--- src/rtl/segment_scan_ctrl_if.sv ---
// Load/display bundle between the number source, the scan controller and the board pins.
// The master drives the value, strobe and options; the slave drives the segment and anode pins.
interface segment_scan_ctrl_if #(
   parameter int DIGITS = 4
);
   logic [4*DIGITS-1:0] i_val;
   logic                i_load;
   logic [DIGITS-1:0]   i_dp;
   logic                i_lz_en;
   logic [6:0]          o_seg;
   logic                o_dp;
   logic [DIGITS-1:0]   o_an;
   logic                o_frame;

   modport master (
      output i_val, i_load, i_dp, i_lz_en,
      input  o_seg, o_dp, o_an, o_frame
   );

   modport slave (
      input  i_val, i_load, i_dp, i_lz_en,
      output o_seg, o_dp, o_an, o_frame
   );
endinterface

--- src/rtl/segment_scan_ctrl.sv ---
// Multiplexed common-anode 7-segment scanner; all pins registered, one slot per digit.
// A load is held in a shadow and shown from the next frame wrap; the strobe is never stalled.
module segment_scan_ctrl #(
   parameter int DIGITS   = 4,
   parameter int TICK_DIV = 50000,
   parameter int BLANK    = 16
) (
   input  logic               i_clk,
   input  logic               i_rst_n,
   segment_scan_ctrl_if.slave bus
);
   localparam int CW = (TICK_DIV > 1) ? $clog2(TICK_DIV) : 1;
   localparam int IW = (DIGITS > 1) ? $clog2(DIGITS) : 1;
   localparam logic [CW-1:0] CNT_LAST = CW'(TICK_DIV - 1);
   localparam logic [IW-1:0] IDX_LAST = IW'(DIGITS - 1);

   typedef enum logic {ST_BLANK, ST_SHOW} state_t;

   state_t              state;
   state_t              state_nxt;
   logic [CW-1:0]       cnt;
   logic [IW-1:0]       idx;
   logic [4*DIGITS-1:0] shadow_val;
   logic [4*DIGITS-1:0] active_val;
   logic [DIGITS-1:0]   shadow_dp;
   logic [DIGITS-1:0]   active_dp;
   logic                slot_end;
   logic                frame_wrap;
   logic                in_blank;
   logic                zero_run;
   logic [DIGITS-1:0]   suppress;
   logic [3:0]          cur_digit;
   logic                cur_dp;
   logic                cur_supp;
   logic [DIGITS-1:0]   an_nxt;
   logic [6:0]          seg_nxt;
   logic                dp_nxt;

   function automatic logic [6:0] seg_decode(input logic [3:0] d);
      case (d)
         4'd0:    seg_decode = 7'b1000000;
         4'd1:    seg_decode = 7'b1111001;
         4'd2:    seg_decode = 7'b0100100;
         4'd3:    seg_decode = 7'b0110000;
         4'd4:    seg_decode = 7'b0011001;
         4'd5:    seg_decode = 7'b0010010;
         4'd6:    seg_decode = 7'b0000010;
         4'd7:    seg_decode = 7'b1111000;
         4'd8:    seg_decode = 7'b0000000;
         4'd9:    seg_decode = 7'b0010000;
         default: seg_decode = 7'b1111111;
      endcase
   endfunction

   // cnt/idx name the position that the next edge puts on the pins.
   assign slot_end   = (cnt == CNT_LAST);
   assign frame_wrap = slot_end && (idx == IDX_LAST);

   generate
      if (BLANK == 0) begin : g_noblank
         assign in_blank = 1'b0;
      end else begin : g_blank
         assign in_blank = (cnt < CW'(BLANK));
      end
   endgenerate

   always_ff @(posedge i_clk or negedge i_rst_n) begin
      if (!i_rst_n) begin
         cnt <= '0;
         idx <= '0;
      end else if (slot_end) begin
         cnt <= '0;
         idx <= (idx == IDX_LAST) ? '0 : idx + 1'b1;
      end else begin
         cnt <= cnt + 1'b1;
      end
   end

   // A load on the wrap edge bypasses the shadow so it is not a frame late.
   always_ff @(posedge i_clk or negedge i_rst_n) begin
      if (!i_rst_n) begin
         shadow_val <= '0;
         shadow_dp  <= '0;
         active_val <= '0;
         active_dp  <= '0;
      end else begin
         if (bus.i_load) begin
            shadow_val <= bus.i_val;
            shadow_dp  <= bus.i_dp;
         end
         if (frame_wrap) begin
            active_val <= bus.i_load ? bus.i_val : shadow_val;
            active_dp  <= bus.i_load ? bus.i_dp  : shadow_dp;
         end
      end
   end

   always_comb begin
      zero_run = bus.i_lz_en;
      suppress = '0;
      for (int k = DIGITS - 1; k >= 1; k--) begin
         zero_run    = zero_run && (active_val[4*k +: 4] == 4'd0);
         suppress[k] = zero_run;
      end
   end

   always_comb begin
      cur_digit = 4'd0;
      cur_dp    = 1'b0;
      cur_supp  = 1'b0;
      for (int k = 0; k < DIGITS; k++) begin
         if (idx == IW'(k)) begin
            cur_digit = active_val[4*k +: 4];
            cur_dp    = active_dp[k];
            cur_supp  = suppress[k];
         end
      end
   end

   always_ff @(posedge i_clk or negedge i_rst_n) begin
      if (!i_rst_n) begin
         state <= ST_BLANK;
      end else begin
         state <= state_nxt;
      end
   end

   always_comb begin
      state_nxt = in_blank ? ST_BLANK : ST_SHOW;
      an_nxt    = '1;
      seg_nxt   = 7'b1111111;
      dp_nxt    = 1'b1;
      if (state_nxt == ST_SHOW) begin
         for (int k = 0; k < DIGITS; k++) begin
            if (idx == IW'(k)) begin
               an_nxt[k] = 1'b0;
            end
         end
         seg_nxt = cur_supp ? 7'b1111111 : seg_decode(cur_digit);
         dp_nxt  = ~cur_dp;
      end
   end

   always_ff @(posedge i_clk or negedge i_rst_n) begin
      if (!i_rst_n) begin
         bus.o_an    <= '1;
         bus.o_seg   <= 7'b1111111;
         bus.o_dp    <= 1'b1;
         bus.o_frame <= 1'b0;
      end else begin
         bus.o_an    <= an_nxt;
         bus.o_seg   <= seg_nxt;
         bus.o_dp    <= dp_nxt;
         bus.o_frame <= frame_wrap;
      end
   end
endmodule

--- src/flat_wrapper.sv ---
// flat-port wrapper written by rule: the top's interface ports become plain ports
module segment_scan_ctrl_flat 
#(
   parameter int DIGITS   = 4,
   parameter int TICK_DIV = 50000,
   parameter int BLANK    = 16
)
  (i_clk, i_rst_n, bus_i_val, bus_i_load, bus_i_dp, bus_i_lz_en, bus_o_seg, bus_o_dp, bus_o_an, bus_o_frame);
  segment_scan_ctrl_if #(.DIGITS(DIGITS)) bus_i ();
  input  logic i_clk;
  input  logic i_rst_n;
  input wire logic [$bits(bus_i.i_val)-1:0] bus_i_val;
  input wire logic [$bits(bus_i.i_load)-1:0] bus_i_load;
  input wire logic [$bits(bus_i.i_dp)-1:0] bus_i_dp;
  input wire logic [$bits(bus_i.i_lz_en)-1:0] bus_i_lz_en;
  output wire logic [$bits(bus_i.o_seg)-1:0] bus_o_seg;
  output wire logic [$bits(bus_i.o_dp)-1:0] bus_o_dp;
  output wire logic [$bits(bus_i.o_an)-1:0] bus_o_an;
  output wire logic [$bits(bus_i.o_frame)-1:0] bus_o_frame;
  assign bus_i.i_val = bus_i_val;
  assign bus_i.i_load = bus_i_load;
  assign bus_i.i_dp = bus_i_dp;
  assign bus_i.i_lz_en = bus_i_lz_en;
  assign bus_o_seg = bus_i.o_seg;
  assign bus_o_dp = bus_i.o_dp;
  assign bus_o_an = bus_i.o_an;
  assign bus_o_frame = bus_i.o_frame;
  segment_scan_ctrl #(.DIGITS(DIGITS), .TICK_DIV(TICK_DIV), .BLANK(BLANK)) u_core (.i_clk(i_clk), .i_rst_n(i_rst_n), .bus(bus_i));
endmodule
--- config.mk ---
export PLATFORM = ihp-sg13g2
export DESIGN_NAME = segment_scan_ctrl_flat
export DESIGN_NICKNAME = d
export VERILOG_FILES = /design/src/rtl/segment_scan_ctrl_if.sv /design/src/rtl/segment_scan_ctrl.sv /design/src/flat_wrapper.sv
export SDC_FILE = /design/constraint.sdc
export NUM_CORES = 1
export LEC_CHECK = 0
export BUFFER_PORTS_ARGS = -buffer_cell sg13g2_buf_2
export CORE_MARGIN = 20
export CORE_UTILIZATION = 57
export DETAILED_ROUTE_END_ITERATION = 7
export HOLD_SLACK_MARGIN = 0.08
export PLACE_DENSITY = 0.79
export SYNTH_ARGS = -nofsm -noshare
export SYNTH_HDL_FRONTEND = slang
export SYNTH_SLANG_ARGS = --single-unit
--- constraint.sdc ---
create_clock -name i_clk -period 1.65 [get_ports i_clk]
set_clock_uncertainty 0.15 [all_clocks]
set_input_delay 0.33 -clock i_clk [delete_from_list [all_inputs] [get_ports i_clk]]
set_output_delay 0.33 -clock i_clk [all_outputs]
set_load 0.02 [all_outputs]
==> flow_summary_export.csv, run 1 <==
group,metric,value,unit
status,status,"finished, violations left",
status,violations,"max-fanout violations",
clocking,cts-htree-levels,4,
floorplan,ioPinCount,37,
sta,finalMaxSlewViolations,0,
finish,final_cell_mix,"dfrbpq_1, mux2_1, buf_2",
floorplan,nWellTaps,0,
setup_path,cp_slowest_cell,"nand4_1",
power_and_ir_drop,totalPowerFinal,3.82,mW
global_routing,grt_pass1_vias,2109,
clocking,clock-root-buffer,"buf_4",
setup_path,crit_type,"flop to flop",
finish,diodes,0,
finish,drive_above_1_share,18.4,%
flow_run,maxCapViolCount,0,
power_and_ir_drop,p_leak,213,nW
global_routing,grt_antenna_before_repair,0,
drt,drt-initial-drc-count,110,
synthesis,ys.flop_type,"dfrbpq_1",
setup_path,startpoint_type,"flop",
global_routing,grt.total_usage,6.25,%
floorplan,die_h,139,um
synthesis,synth_nets,264,
clocking,cts.sinks,71,
finish,postLayoutCoreUtil,73.0,%
setup_path,cp-end-kind,"flop",
power_and_ir_drop,switching_share,14.9,%
drt,drc,0,
sta,setup_viol,0,
synthesis,synth.distinct_cells,31,
clocking,cts_buffers,17,
drt,num_vias,2028,
setup_path,cpPeakStageDelay,0.25,ns
clocking,cts_hold_buf,19,
placement,gp_congestion,0.489,
synthesis,synth_seq_cells,71,
placement,place.detailed.hpwl,6030,um
global_routing,grt_overflow,0,
sta,fmax,679,MHz
finish,fillCellCount,372,
finish,nets,359,
floorplan,coreArea,0.00934,mm2
finish,stdcell_count,342,
sta,drv_fanout,1,
hold_path,hold_path_class,"input port to async pin",
synthesis,ys_seq_area_share,61.9,%
global_routing,grt_max_degree,17,
global_routing,grt_pass1_wl,13500,um
synthesis,synthTopCellsByArea,"dfrbpq_1, mux2_1, mux4_1",
drt,wl_per_cell,24.6,um
drt,dr.pass1.iters,4,
clocking,cts.repair.resized,0,
floorplan,start_util,60.1,%
synthesis,synth_cells,240,
drt,finalWirelength,8410,um
synthesis,synth_area_leader_cell,"dfrbpq_1",
placement,dp.cells,297,
clocking,post-cts-setup-buffer-count,0,
synthesis,syn_area_per_cell,23.4,um2
synthesis,synth_top_area_share,61.9,%
setup_path,crit_fanout,8,
clocking,cts_tree,"built",
power_and_ir_drop,internal_power,3.25,mW
floorplan,die_w,139,um
power_and_ir_drop,ir_drop,4.09,mV
clocking,clkLatencyLatePin,0.33,ns
clocking,clockBufferDepth,2,
drt,drt-vias-per-instance,5.93,
clocking,clk_pin_slew,0.03,ns
finish,register_area,0.00348,mm2
placement,port_buffers,36,
power_and_ir_drop,p_switching,0.571,mW
sta,period_needed,1.47,ns
synthesis,netlist_area,0.00562,mm2
sta,tightest_slew,0.257,ns
finish,area_delta_synth_final,21.6,%
floorplan,num_rows,25,
power_and_ir_drop,power_density,560,mW/mm2
sta,hold_viol,0,
sta,tns,0,ns
finish,multi_input_area,0.00191,mm2
setup_path,worstPathRequired,1.71,ns
finish,final_common_cell,"dfrbpq_1",
synthesis,ys_warn_count,1,
sta,fin_crit_sh,89.2,%
sta,slew-limit-headroom,89.8,%
floorplan,dieArea,0.0194,mm2
sta,rsz0062_at_grt,"false",
setup_path,arrival,1.53,ns
drt,antenna_left,0,
power_and_ir_drop,pwr-share-seq,63.2,%
power_and_ir_drop,comb_power_share,5.4,%
power_and_ir_drop,pwr-share-clk,31.5,%
setup_path,path_cells,"nand4_1 -> nor4_2 -> nand2b_2 -> buf_2 -> mux2_1",
-- critical path: cells and delay by family (launching register included) --
| family | cells | cell delay (ns) |
|---|---|---|
| DFF | 1 | 0.23 |
| muxes | 1 | 0.16 |
| buffers and inverters | 1 | 0.18 |
| and+or+nand+nor | 3 | 0.63 |
-- power groups by stage --
stage                     logic, mW  clock network (mW)  registers, mW
after detailed placement      0.176                   0           2.43
after global routing          0.221                1.29           2.42
final                         0.205                1.20           2.41
after CTS                     0.205                1.23           2.41
after global placement        0.172                   0           2.43
after floorplan              0.0964                   0           2.43
-- Yosys cell counts, types with 3 or more instances --
| master | instances |
|---|---|
| a21oi_1 | 4 |
| buf_1 | 6 |
| dfrbpq_1 | 71 |
| inv_1 | 19 |
| mux2_1 | 41 |
| mux4_1 | 5 |
| nand2_1 | 13 |
| nand3_1 | 6 |
| nand4_1 | 3 |
| nor2_1 | 13 |
| nor2b_1 | 4 |
| nor3_1 | 9 |
| nor4_1 | 4 |
| o21ai_1 | 4 |
| xnor2_1 | 12 |
| xor2_1 | 5 |
-- per-layer routing --
layer   up-vias  wire [um]  global-route usage [%]
Metal1     1088          -                       -
Metal3       18       3740                    9.84
Metal5        -          0                       0
Metal4        0         81                       0
Metal2      922       4590                    15.9
-- cell families (layout without fill, tap and decap cells) --
group	count (synthesis)	after routing	share of synthesized area, %
xor+xnor	17	17	4.39
compound gates	10	10	1.81
simple gates	66	66	11.2
buf+inv	30	132	4.04
mux	46	46	16.6
flops	71	71	61.9
-- stage by stage --
| step | hold WS, ns | worst slack, ns | cell area, um2 |
|---|---|---|---|
| floorplan | 0.111 | 0.288 | 5620 |
| global placement | 0.109 | 0.211 | 6070 |
| detailed placement | 0.112 | 0.191 | 6070 |
| CTS | 0.0871 | 0.185 | 6830 |
| global route | 0.0853 | 0.0876 | 6830 |
| finish | 0.0957 | 0.178 | 6830 |
-- cell type report --
type / instances / area share, %
clock inverter: 9 / 0.718
multi-input combinational: 139 / 28.0
timing repair buffer: 87 / 13.1
sequential: 71 / 51.0
inverter: 19 / 1.52
clock buffer: 17 / 5.74
-- sequential cells by signal, indices dropped and copies added (netlist names) --
register            cells
u_core.bus.o_seg        7
u_core.shadow_val      16
u_core.active_dp        4
u_core.idx              2
u_core.bus.o_an         4
u_core.cnt             16
u_core.shadow_dp        4
u_core.bus.o_dp         1
u_core.bus.o_frame      1
u_core.active_val      16
-- final timing paths --
kind                                         start                                end  slack, ns  cells after the start
hold reg to reg            u_core.cnt[3]$_DFF_PN0_            u_core.cnt[3]$_DFF_PN0_       0.13                      1
min in group i_clk                   bus_i_val[15]    u_core.shadow_val[15]$_DFF_PN0_       0.10                      2
setup / recovery           u_core.cnt[0]$_DFF_PN0_  u_core.active_val[12]$_DFFE_PN0P_       0.18                      5
max in group asynchronous                  i_rst_n           u_core.cnt[11]$_DFF_PN0_       0.84                      3
hold / removal                             i_rst_n    u_core.shadow_val[11]$_DFF_PN0_        0.1                      1
setup reg to reg           u_core.cnt[0]$_DFF_PN0_  u_core.active_val[12]$_DFFE_PN0P_       0.18                      5
Note: power is estimated with default switching activity, not from simulation.
==> run 2, diff against run 1 <==
--- a/config.mk
+++ b/config.mk
@@ -7,10 +7,11 @@
 export LEC_CHECK = 0
 export BUFFER_PORTS_ARGS = -buffer_cell sg13g2_buf_2
 export CORE_MARGIN = 20
-export CORE_UTILIZATION = 57
+export CORE_UTILIZATION = 59
+export CTS_BUF_LIST = sg13g2_buf_8
 export DETAILED_ROUTE_END_ITERATION = 7
 export HOLD_SLACK_MARGIN = 0.08
-export PLACE_DENSITY = 0.79
+export PLACE_DENSITY = 0.82
 export SYNTH_ARGS = -nofsm -noshare
 export SYNTH_HDL_FRONTEND = slang
 export SYNTH_SLANG_ARGS = --single-unit
==> run 2 against run 1 <==
Against the previous run: core utilization fell by 2.4 points; the flow still finishes with violations (max-fanout violations); maximum frequency fell by 0.45%; critical path depth did not move; sequential power barely moved; highest routed layer unchanged.
==> flow_summary_export.csv, run 2 (same netlist as run 1, synthesis figures left out) <==
group,metric,value,unit
power_and_ir_drop,p_leak,214,nW
sta,finalMaxSlewViolations,0,
drt,drt-vias-per-instance,6.00,
global_routing,grt.total_usage,6.05,%
status,violations,"max-fanout violations",
drt,finalWirelength,7800,um
clocking,cts_tree,"built",
global_routing,grt_antenna_before_repair,0,
clocking,cts_hold_buf,0,
sta,tns,0,ns
finish,final_common_cell,"dfrbpq_1",
status,status,"finished, violations left",
finish,drive_above_1_share,19.3,%
floorplan,nWellTaps,0,
finish,fillCellCount,393,
floorplan,num_rows,25,
flow_run,maxCapViolCount,0,
floorplan,ioPinCount,37,
placement,dpl_cell_area,0.00602,mm2
global_routing,grt_pass1_wl,12500,um
floorplan,dieArea,0.0189,mm2
floorplan,die_w,138,um
placement,port_buffers,36,
clocking,cts-htree-levels,4,
finish,register_area,0.00348,mm2
sta,fin_crit_sh,89.6,%
setup_path,timing.rr.end,"u_core.active_val[1]$_DFFE_PN0P_",
floorplan,start_util,61.3,%
drt,wl_per_cell,24.7,um
finish,nets,333,
finish,multi_input_area,0.00191,mm2
drt,drt-initial-drc-count,100,
finish,largestRegisters,"u_core.active_val: 16 flops, u_core.cnt: 16 flops, u_core.shadow_val: 16 flops",
setup_path,worstPathRequired,1.61,ns
power_and_ir_drop,power_density,587,mW/mm2
setup_path,crit_fanout,7,
clocking,clock-root-buffer,"buf_8",
global_routing,grt_pass1_vias,2039,
sta,rsz0062_at_grt,"false",
placement,place.detailed.hpwl,5860,um
sta,slew-limit-headroom,90.5,%
power_and_ir_drop,totalPowerFinal,3.80,mW
drt,antenna_left,0,
global_routing,grt_overflow,0,
clocking,cts.sinks,71,
clocking,post-cts-setup-buffer-count,0,
clocking,clkLatencyLatePin,0.22,ns
hold_path,min_to,"u_core.cnt[3]$_DFF_PN0_",
power_and_ir_drop,ir_drop,5.93,mV
setup_path,r2r_start,"u_core.idx[1]$_DFFE_PN0P_",
finish,postLayoutCoreUtil,70.6,%
sta,tightest_slew,0.239,ns
setup_path,arrival,1.43,ns
clocking,cts_buffers,17,
sta,period_needed,1.48,ns
placement,gp_congestion,0.497,
setup_path,cp-end-kind,"flop",
clocking,clk_pin_slew,0.03,ns
setup_path,ff2ff_path_depth,5,
floorplan,coreArea,0.00916,mm2
setup_path,crit_type,"flop to flop",
global_routing,grt_max_degree,17,
sta,setup_viol,0,
drt,dr.pass1.iters,4,
sta,whs,0.133,ns
clocking,clockBufferDepth,2,
finish,area_delta_synth_final,15.2,%
hold_path,hold_start,"u_core.cnt[3]$_DFF_PN0_",
sta,hold_viol,0,
global_routing,top_usage_layer,"Metal2",
hold_path,hold_path_class,"flop to flop",
finish,final_area,0.00647,mm2
global_routing,use_metal4,0,%
sta,drv_fanout,1,
drt,num_vias,1895,
hold_path,min_path_cells,1,
drt,drc,0,
sta,fmax,676,MHz
floorplan,die_h,138,um
setup_path,startpoint_type,"flop",
finish,final_cell_mix,"dfrbpq_1, mux2_1, buf_2",
global_routing,grtUsagemetal3,9.81,%
setup_path,r2r_slack,0.17,ns
clocking,cts.repair.resized,0,
global_routing,use_metal2,15.0,%
finish,diodes,0,
## run 2: worst max path at each step
stage                                       endpoint                      start  depth (start not counted)  slack, ns
global placement    u_core.active_val[5]$_DFFE_PN0P_  u_core.idx[1]$_DFFE_PN0P_                          5       0.21
floorplan                   u_core.cnt[13]$_DFF_PN0_    u_core.cnt[0]$_DFF_PN0_                          6       0.29
CTS                 u_core.active_val[1]$_DFFE_PN0P_  u_core.idx[1]$_DFFE_PN0P_                          5       0.16
detailed placement  u_core.active_val[1]$_DFFE_PN0P_  u_core.idx[1]$_DFFE_PN0P_                          5       0.17
finish              u_core.active_val[1]$_DFFE_PN0P_  u_core.idx[1]$_DFFE_PN0P_                          5       0.17
global route                u_core.cnt[15]$_DFF_PN0_    u_core.cnt[0]$_DFF_PN0_                          5       0.08
## run 2: per-stage QoR
step                      worst slack (ns)  instances
after floorplan                      0.288        240
after global placement               0.214        290
after detailed placement             0.174        290
after CTS                            0.163        316
after global routing                0.0828        316
final                                0.171        316
## run 2: layer usage
metal	wire length [um]	up-vias	share of wire [%]
Metal2	4040	830	52
Metal5	0	-	0
Metal1	-	1030	-
Metal3	3540	35	45
Metal4	219	0	2.8
## run 2: power by group
part	internal (mW)	total (mW)	switching, mW
clock	0.764	1.22	0.454
combinational	0.0878	0.169	0.0808
sequential	2.39	2.41	0.0215
total	3.24	3.80	0.556
## run 2: cell type report
type                            instances  area share [%]
Sequential cell                        71            53.8
Timing Repair Buffer                   61            8.16
Inverter                               19            1.60
Clock inverter                          9           0.757
Clock buffer                           17            6.20
Multi-Input combinational cell        139            29.5
## run 2: worst max-delay path, cell delays in order (launching register included)
cell      delay [ns]
dfrbpq_1        0.30
buf_1           0.24
nand2_1         0.15
nand2b_2        0.19
buf_1           0.17
mux2_1          0.16
